$ cat src/rtl/page_table_walker.sv
// Two-level (Sv32-style) page table walker shared by an instruction and a data
// requester. One walk at a time; the result is presented for a single RESP cycle.
module page_table_walker #(
  parameter int unsigned MEM_LAT_MAX = 255
) (
  input  logic        clk,
  input  logic        rst_n,
  input  logic [31:0] csr_satp,
  input  logic [1:0]  priv,
  input  logic        sstatus_sum,
  input  logic        flush,
  input  logic        i_req,
  input  logic [31:0] i_va,
  output logic        i_ack,
  output logic [31:0] i_pa,
  output logic        i_fault,
  input  logic        d_req,
  input  logic [31:0] d_va,
  input  logic        d_is_store,
  output logic        d_ack,
  output logic [31:0] d_pa,
  output logic        d_fault,
  output logic        mem_req,
  output logic [31:0] mem_addr,
  input  logic        mem_valid,
  input  logic [31:0] mem_rdata,
  output logic [31:0] faulting_va
);

  localparam int unsigned CW = $clog2(MEM_LAT_MAX + 1);
  localparam logic [CW-1:0] CNT_LIM = CW'(MEM_LAT_MAX - 1);

  localparam logic [2:0] IDLE  = 3'd0;
  localparam logic [2:0] L1    = 3'd1;
  localparam logic [2:0] L0    = 3'd2;
  localparam logic [2:0] RESP  = 3'd3;
  localparam logic [2:0] DRAIN = 3'd4;

  logic [2:0]    state_q, state_d;
  logic          last_q, last_d;    // 1 = data side granted last
  logic          side_q, side_d;    // 1 = data side owns the walk
  logic          store_q, store_d;
  logic [31:0]   va_q, va_d;
  logic [19:0]   root_q, root_d;
  logic [1:0]    priv_q, priv_d;
  logic          sum_q, sum_d;
  logic [CW-1:0] cnt_q, cnt_d;
  logic [31:0]   addr_q, addr_d;
  logic [31:0]   pa_q, pa_d;
  logic          fault_q, fault_d;
  logic [31:0]   fva_q, fva_d;

  logic          gnt_data;
  logic [31:0]   gnt_va;
  logic          go_resp;
  logic          resp_fault;
  logic [31:0]   resp_pa;

  logic unused_bits;
  assign unused_bits = ^{csr_satp[30:20], mem_rdata[31:30], mem_rdata[9:8], mem_rdata[5]};

  // Data wins a tie unless it was the side granted last.
  assign gnt_data = d_req & (~i_req | ~last_q);
  assign gnt_va   = gnt_data ? d_va : i_va;

  // Permission/flag checks applied to any leaf PTE.
  function automatic logic leaf_fault(input logic [31:0] pte, input logic inst,
                                      input logic store, input logic [1:0] prv,
                                      input logic sum);
    logic user, sup, load;
    user = (prv == 2'b00);
    sup  = (prv == 2'b01);
    load = !inst && !store;
    leaf_fault = !pte[0] || (pte[2] && !pte[1]) || (user && !pte[4]) ||
                 (sup && pte[4] && !sum) || (sup && pte[4] && inst) || !pte[6] ||
                 (inst && !pte[3]) || (load && !pte[1]) || (store && (!pte[2] || !pte[7]));
  endfunction

  // Next-state, walk sequencing and result computation.
  always_comb begin
    state_d    = state_q;
    last_d     = last_q;
    side_d     = side_q;
    store_d    = store_q;
    va_d       = va_q;
    root_d     = root_q;
    priv_d     = priv_q;
    sum_d      = sum_q;
    cnt_d      = cnt_q;
    addr_d     = addr_q;
    pa_d       = pa_q;
    fault_d    = fault_q;
    fva_d      = fva_q;
    go_resp    = 1'b0;
    resp_fault = 1'b0;
    resp_pa    = '0;
    case (state_q)
      IDLE: begin
        if (i_req || d_req) begin
          side_d  = gnt_data;
          last_d  = gnt_data;
          va_d    = gnt_va;
          store_d = gnt_data & d_is_store;
          root_d  = csr_satp[19:0];
          priv_d  = priv;
          sum_d   = sstatus_sum;
          cnt_d   = '0;
          if (!csr_satp[31]) begin
            state_d = RESP;
            pa_d    = gnt_va;
            fault_d = 1'b0;
            fva_d   = gnt_va;
          end else begin
            state_d = L1;
            addr_d  = {csr_satp[19:0], 12'b0} + {20'b0, gnt_va[31:22], 2'b00};
          end
        end
      end
      L1: begin
        if (flush) begin
          // A response landing in the same cycle is already consumed.
          state_d = mem_valid ? IDLE : DRAIN;
        end else if (mem_valid) begin
          if (!mem_rdata[0] || (mem_rdata[2] && !mem_rdata[1])) begin
            go_resp    = 1'b1;
            resp_fault = 1'b1;
          end else if (!mem_rdata[1] && !mem_rdata[3]) begin
            state_d = L0;
            cnt_d   = '0;
            addr_d  = {mem_rdata[29:10], 12'b0} + {20'b0, va_q[21:12], 2'b00};
          end else begin
            go_resp    = 1'b1;
            resp_fault = leaf_fault(mem_rdata, !side_q, store_q, priv_q, sum_q) ||
                         (mem_rdata[19:10] != 10'd0);
            resp_pa    = {mem_rdata[29:20], va_q[21:0]};
          end
        end else if (cnt_q == CNT_LIM) begin
          go_resp    = 1'b1;
          resp_fault = 1'b1;
        end else begin
          cnt_d = cnt_q + CW'(1);
        end
      end
      L0: begin
        if (flush) begin
          state_d = mem_valid ? IDLE : DRAIN;
        end else if (mem_valid) begin
          go_resp    = 1'b1;
          resp_fault = (!mem_rdata[1] && !mem_rdata[3]) ||
                       leaf_fault(mem_rdata, !side_q, store_q, priv_q, sum_q);
          resp_pa    = {mem_rdata[29:10], va_q[11:0]};
        end else if (cnt_q == CNT_LIM) begin
          go_resp    = 1'b1;
          resp_fault = 1'b1;
        end else begin
          cnt_d = cnt_q + CW'(1);
        end
      end
      RESP: state_d = IDLE;
      DRAIN: begin
        if (mem_valid || cnt_q == CNT_LIM) begin
          state_d = IDLE;
        end else begin
          cnt_d = cnt_q + CW'(1);
        end
      end
      default: state_d = IDLE;
    endcase
    if (go_resp) begin
      state_d = RESP;
      fault_d = resp_fault;
      pa_d    = resp_fault ? 32'd0 : resp_pa;
      fva_d   = va_q;
    end
  end

  // State registers.
  always_ff @(posedge clk or negedge rst_n) begin
    if (!rst_n) begin
      state_q <= IDLE;
      last_q  <= 1'b0;
      side_q  <= 1'b0;
      store_q <= 1'b0;
      va_q    <= '0;
      root_q  <= '0;
      priv_q  <= '0;
      sum_q   <= 1'b0;
      cnt_q   <= '0;
      addr_q  <= '0;
      pa_q    <= '0;
      fault_q <= 1'b0;
      fva_q   <= '0;
    end else begin
      state_q <= state_d;
      last_q  <= last_d;
      side_q  <= side_d;
      store_q <= store_d;
      va_q    <= va_d;
      root_q  <= root_d;
      priv_q  <= priv_d;
      sum_q   <= sum_d;
      cnt_q   <= cnt_d;
      addr_q  <= addr_d;
      pa_q    <= pa_d;
      fault_q <= fault_d;
      fva_q   <= fva_d;
    end
  end

  logic unused_root;
  assign unused_root = ^root_q;

  assign i_ack       = (state_q == RESP) && !side_q;
  assign d_ack       = (state_q == RESP) && side_q;
  assign i_pa        = i_ack ? pa_q : 32'd0;
  assign d_pa        = d_ack ? pa_q : 32'd0;
  assign i_fault     = i_ack & fault_q;
  assign d_fault     = d_ack & fault_q;
  assign mem_req     = (state_q == L1) || (state_q == L0);
  assign mem_addr    = mem_req ? addr_q : 32'd0;
  assign faulting_va = fva_q;

endmodule

$ cat config.mk
export PLATFORM = ihp-sg13g2
export DESIGN_NAME = page_table_walker
export DESIGN_NICKNAME = d
export VERILOG_FILES = /design/src/rtl/page_table_walker.sv
export SDC_FILE = /design/constraint.sdc
export NUM_CORES = 1
export LEC_CHECK = 0
export BUFFER_PORTS_ARGS = -buffer_cell sg13g2_buf_4
export CORE_AREA = 20 20 203 206
export DETAILED_ROUTE_END_ITERATION = 6
export DIE_AREA = 0 0 223 226
export PLACE_DENSITY = 0.73
export SLEW_MARGIN = 5
export SYNTH_ARGS = -nofsm -noshare
export SYNTH_HDL_FRONTEND = slang
export SYNTH_SLANG_ARGS = --single-unit
$ cat constraint.sdc
create_clock -name clk -period 1.9 [get_ports clk]
set_clock_uncertainty 0.05 [all_clocks]
set_input_delay 0.095 -clock clk [delete_from_list [all_inputs] [get_ports clk]]
set_output_delay 0.095 -clock clk [all_outputs]
set_load 0.05 [all_outputs]
==> run_results.csv <==
group,metric,value,unit
outcome,status,"finished with violations",
outcome,violations,"max-fanout violations",
grt,grt_use_total,0.104,
placement,io_buffers,252,
worst_setup_path,arrival,1.98,ns
grt,gr-total-overflow,0,
logic_synthesis,synth_seq_cells,143,
drt,drt-total-wl,39.5,mm
worst_setup_path,critPathLaunchType,"register",
placement,dp.cells,1112,
logic_synthesis,synth_xor_area_frac,0.00102,
cts,cts_root_buf,"buf_8",
drt,drc,0,
logic_synthesis,synth.most_common_cell,"dfrbpq_1",
power,peakVddDrop,40.7,mV
layout,area.growth.synth_to_final,48.2,%
timing,worst_pin_slew,0.358,ns
cts,cts.sinks,143,
worst_setup_path,path_delay_family,"buffers and inverters",
worst_setup_path,critPathKind,"register to register",
logic_synthesis,synth.mux.area_fraction,0.162,
grt,grt_pass1_wl,59.1,mm
run,maxCapViolations,0,
logic_synthesis,netlist_area,14200,sq um
placement,post-dp-hpwl,30.1,mm
layout,fin_area,21100,sq um
min_path,hp-class,"input port to register",
logic_synthesis,synth_commonest_cells,"143 x dfrbpq_1, 127 x mux2_1, 110 x and2_1",
placement,dpl_cell_area,18100,sq um
cts,clk_pin_slew,0.03,ns
worst_setup_path,crit_buf_inv,2,
drt,num_vias,7333,
cts,cts_buffer_depth,3,
timing,slew_headroom,0.857,
worst_setup_path,cp_slowest_stage_delay,0.38,ns
floorplan,rows,48,
placement,gp_congestion,0.553,
grt,grt_start_max_net_pins,17,
drt,avgViaCountPerCell,5.84,
drt,wl_per_cell,31.5,microns
timing,drv_fanout,1,
worst_setup_path,cpMaxStageDelayCell,"dlygate4sd3_1",
logic_synthesis,synth_top_cell_by_area,"dfrbpq_1",
layout,instances_no_fill,1256,
logic_synthesis,avgSynthCellArea,17.4,sq um
power,leakagePower,966,nW
logic_synthesis,ys_seq_area_frac,0.493,
logic_synthesis,synth_compound_area_frac,0.119,
cts,h-tree-depth,5,
floorplan,num_io_pins,271,
layout,drive_above_1_share,0.274,
logic_synthesis,synth-main-ff-cell,"dfrbpq_1",
worst_setup_path,crit_path_max_fanout,8,
floorplan,die_area,50400,sq um
drt,drt-initial-drc-count,371,
floorplan,fp.dieH,226,microns
timing,hold_viol,0,
layout,final_core_util,0.637,
timing,fmax,0.562,GHz
logic_synthesis,yosysUniqueCellTypes,30,
timing,min_period,1.78,ns
logic_synthesis,ys_warn_count,1,
logic_synthesis,syn_inst,817,
cts,clkLatencyLatePin,0.38,ns
floorplan,taps,0,
worst_setup_path,end_kind,"register",
worst_setup_path,cp_data_required_time,2.10,ns
floorplan,start_util,0.430,
power,p_per_area,797,nW/um^2
logic_synthesis,synth_area_leaders,"dfrbpq_1 49%, mux2_1 16%, and2_1 7.0%, o21ai_1 5.2%, a22oi_1 2.9%",
cts,cts_buffers,49,
logic_synthesis,synth_comb_area_leader,"simple AND/OR/NAND/NOR gates",
timing,slew_violations,0,
drt,drt_pass1_iterations,5,
grt,antenna_found_initial,0,
drt,ant_nets,0,
floorplan,core-area,33100,sq um
grt,grt_pass1_vias,7802,
logic_synthesis,yosys.area_share.simple,0.163,
timing,timing.final.crit_share,0.937,
timing,setup_violations,0,
layout,nets,1381,
cts,cts_tree,"built",
floorplan,dieWidth,223,microns
layout,n_antenna_cell,0,
logic_synthesis,yosysTopAreaCellShare,0.493,
worst_setup_path,r2r_setup_slack,0.12,ns
worst_setup_path,crit_chain,"and4_1 > nand4_1 > a221oi_1 > buf_2 > nor4_1 > o21ai_1 > nand2_1 > dlygate4sd3_1",
## worst min-delay path, delay by kind of cell
family,cells,cell delay (ns)
simple gates,1,0.05
buf+inv,1,0.06
mux,1,0.12
compound gates,1,0.04
## per-layer routing
layer | share of wire | up-vias | routed length [microns] | global-route usage
Metal1 | - | 3803 | - | -
Metal4 | 0.035 | 2 | 1400 | 0.00543
Metal2 | 0.53 | 3366 | 20800 | 0.259
Metal5 | 0.000051 | - | 2 | 0
Metal3 | 0.44 | 162 | 17300 | 0.162
## where the power goes
group | switching (mW) | total (mW) | internal, mW
Combinational | 3.62 | 6.51 | 2.89
Sequential | 0.612 | 6.67 | 6.06
Clock | 1.10 | 3.61 | 2.52
Total | 5.33 | 16.8 | 11.5
## cell families (layout without fill, tap and decap cells)
family,after synthesis,after routing
mux,127,127
xor+xnor,1,1
other cells,1,2
buf+inv,107,545
flops,143,143
compound gates,173,173
simple gates,265,265
## final timing paths
kind,end,start,depth (start not counted)
setup / recovery,state_q[2],cnt_q[2],8
hold / removal,va_q[0],d_va[0],4
setup reg to reg,state_q[2],cnt_q[2],8
hold reg to reg,faulting_va[25],va_q[25],2
max in group asynchronous,addr_q[4],rst_n,5
min in group asynchronous,cnt_q[6],rst_n,2
## registers in the layout, summed over array words and instances, names as in the netlist, 2 cells and up
signal / cells
state_q: 3
addr_q: 30
pa_q: 32
va_q: 32
priv_q: 2
faulting_va: 32
cnt_q: 8
## cells in the final DEF (no fill, tap or decap), drive strengths merged
cell type	n
a221oi	9
xor2	1
buf	414
or4	2
o21ai	81
and4	3
nor3	16
a22oi	38
inv	52
tielo	2
nand2b	6
and2	110
nand3b	4
nand3	10
a21o	3
dlygate4sd3	79
nor4	5
nand2	56
mux2	127
nor2	30
a21oi	42
dfrbpq	143
or2	5
nand4	2
nor2b	16
## per-stage QoR
| stage | setup TNS, ns | setup WS (ns) | power [mW] | hold WS [ns] |
|---|---|---|---|---|
| 3_5_place_dp | 0 | 0.193 | 12.9 | 0.225 |
| 2_1_floorplan | 0 | 0.476 | 10.7 | 0.142 |
| 3_3_place_gp | 0 | 0.238 | 12.8 | 0.216 |
| 4_1_cts | 0 | 0.00202 | 16.7 | 0.00102 |
| 6_report | 0 | 0.120 | 16.8 | 0.00556 |
| 5_1_grt | -0.00951 | -0.00950 | 17.6 | 0.000242 |
## final cells by class
type / count / area [sq um]
multi-input cells: 566 / 6360
inverters: 37 / 201
clock inverters: 15 / 81.6
fillers: 1580 / 12000
tie cells: 2 / 14.5
flip-flops and latches: 143 / 7010
clock buffers: 49 / 1500
repair buffers: 444 / 5900
## what timing repair did
action | 4_1_cts | 5_1_grt
pin swaps | 0 | 1
gates resized for setup | 6 | 14
hold endpoints to repair | 61 | 2
hold buffers | 77 | 2
setup buffers | 0 | 1
endpoints found under the setup margin | 42 | 50
Power figures use the tool's default switching activity.
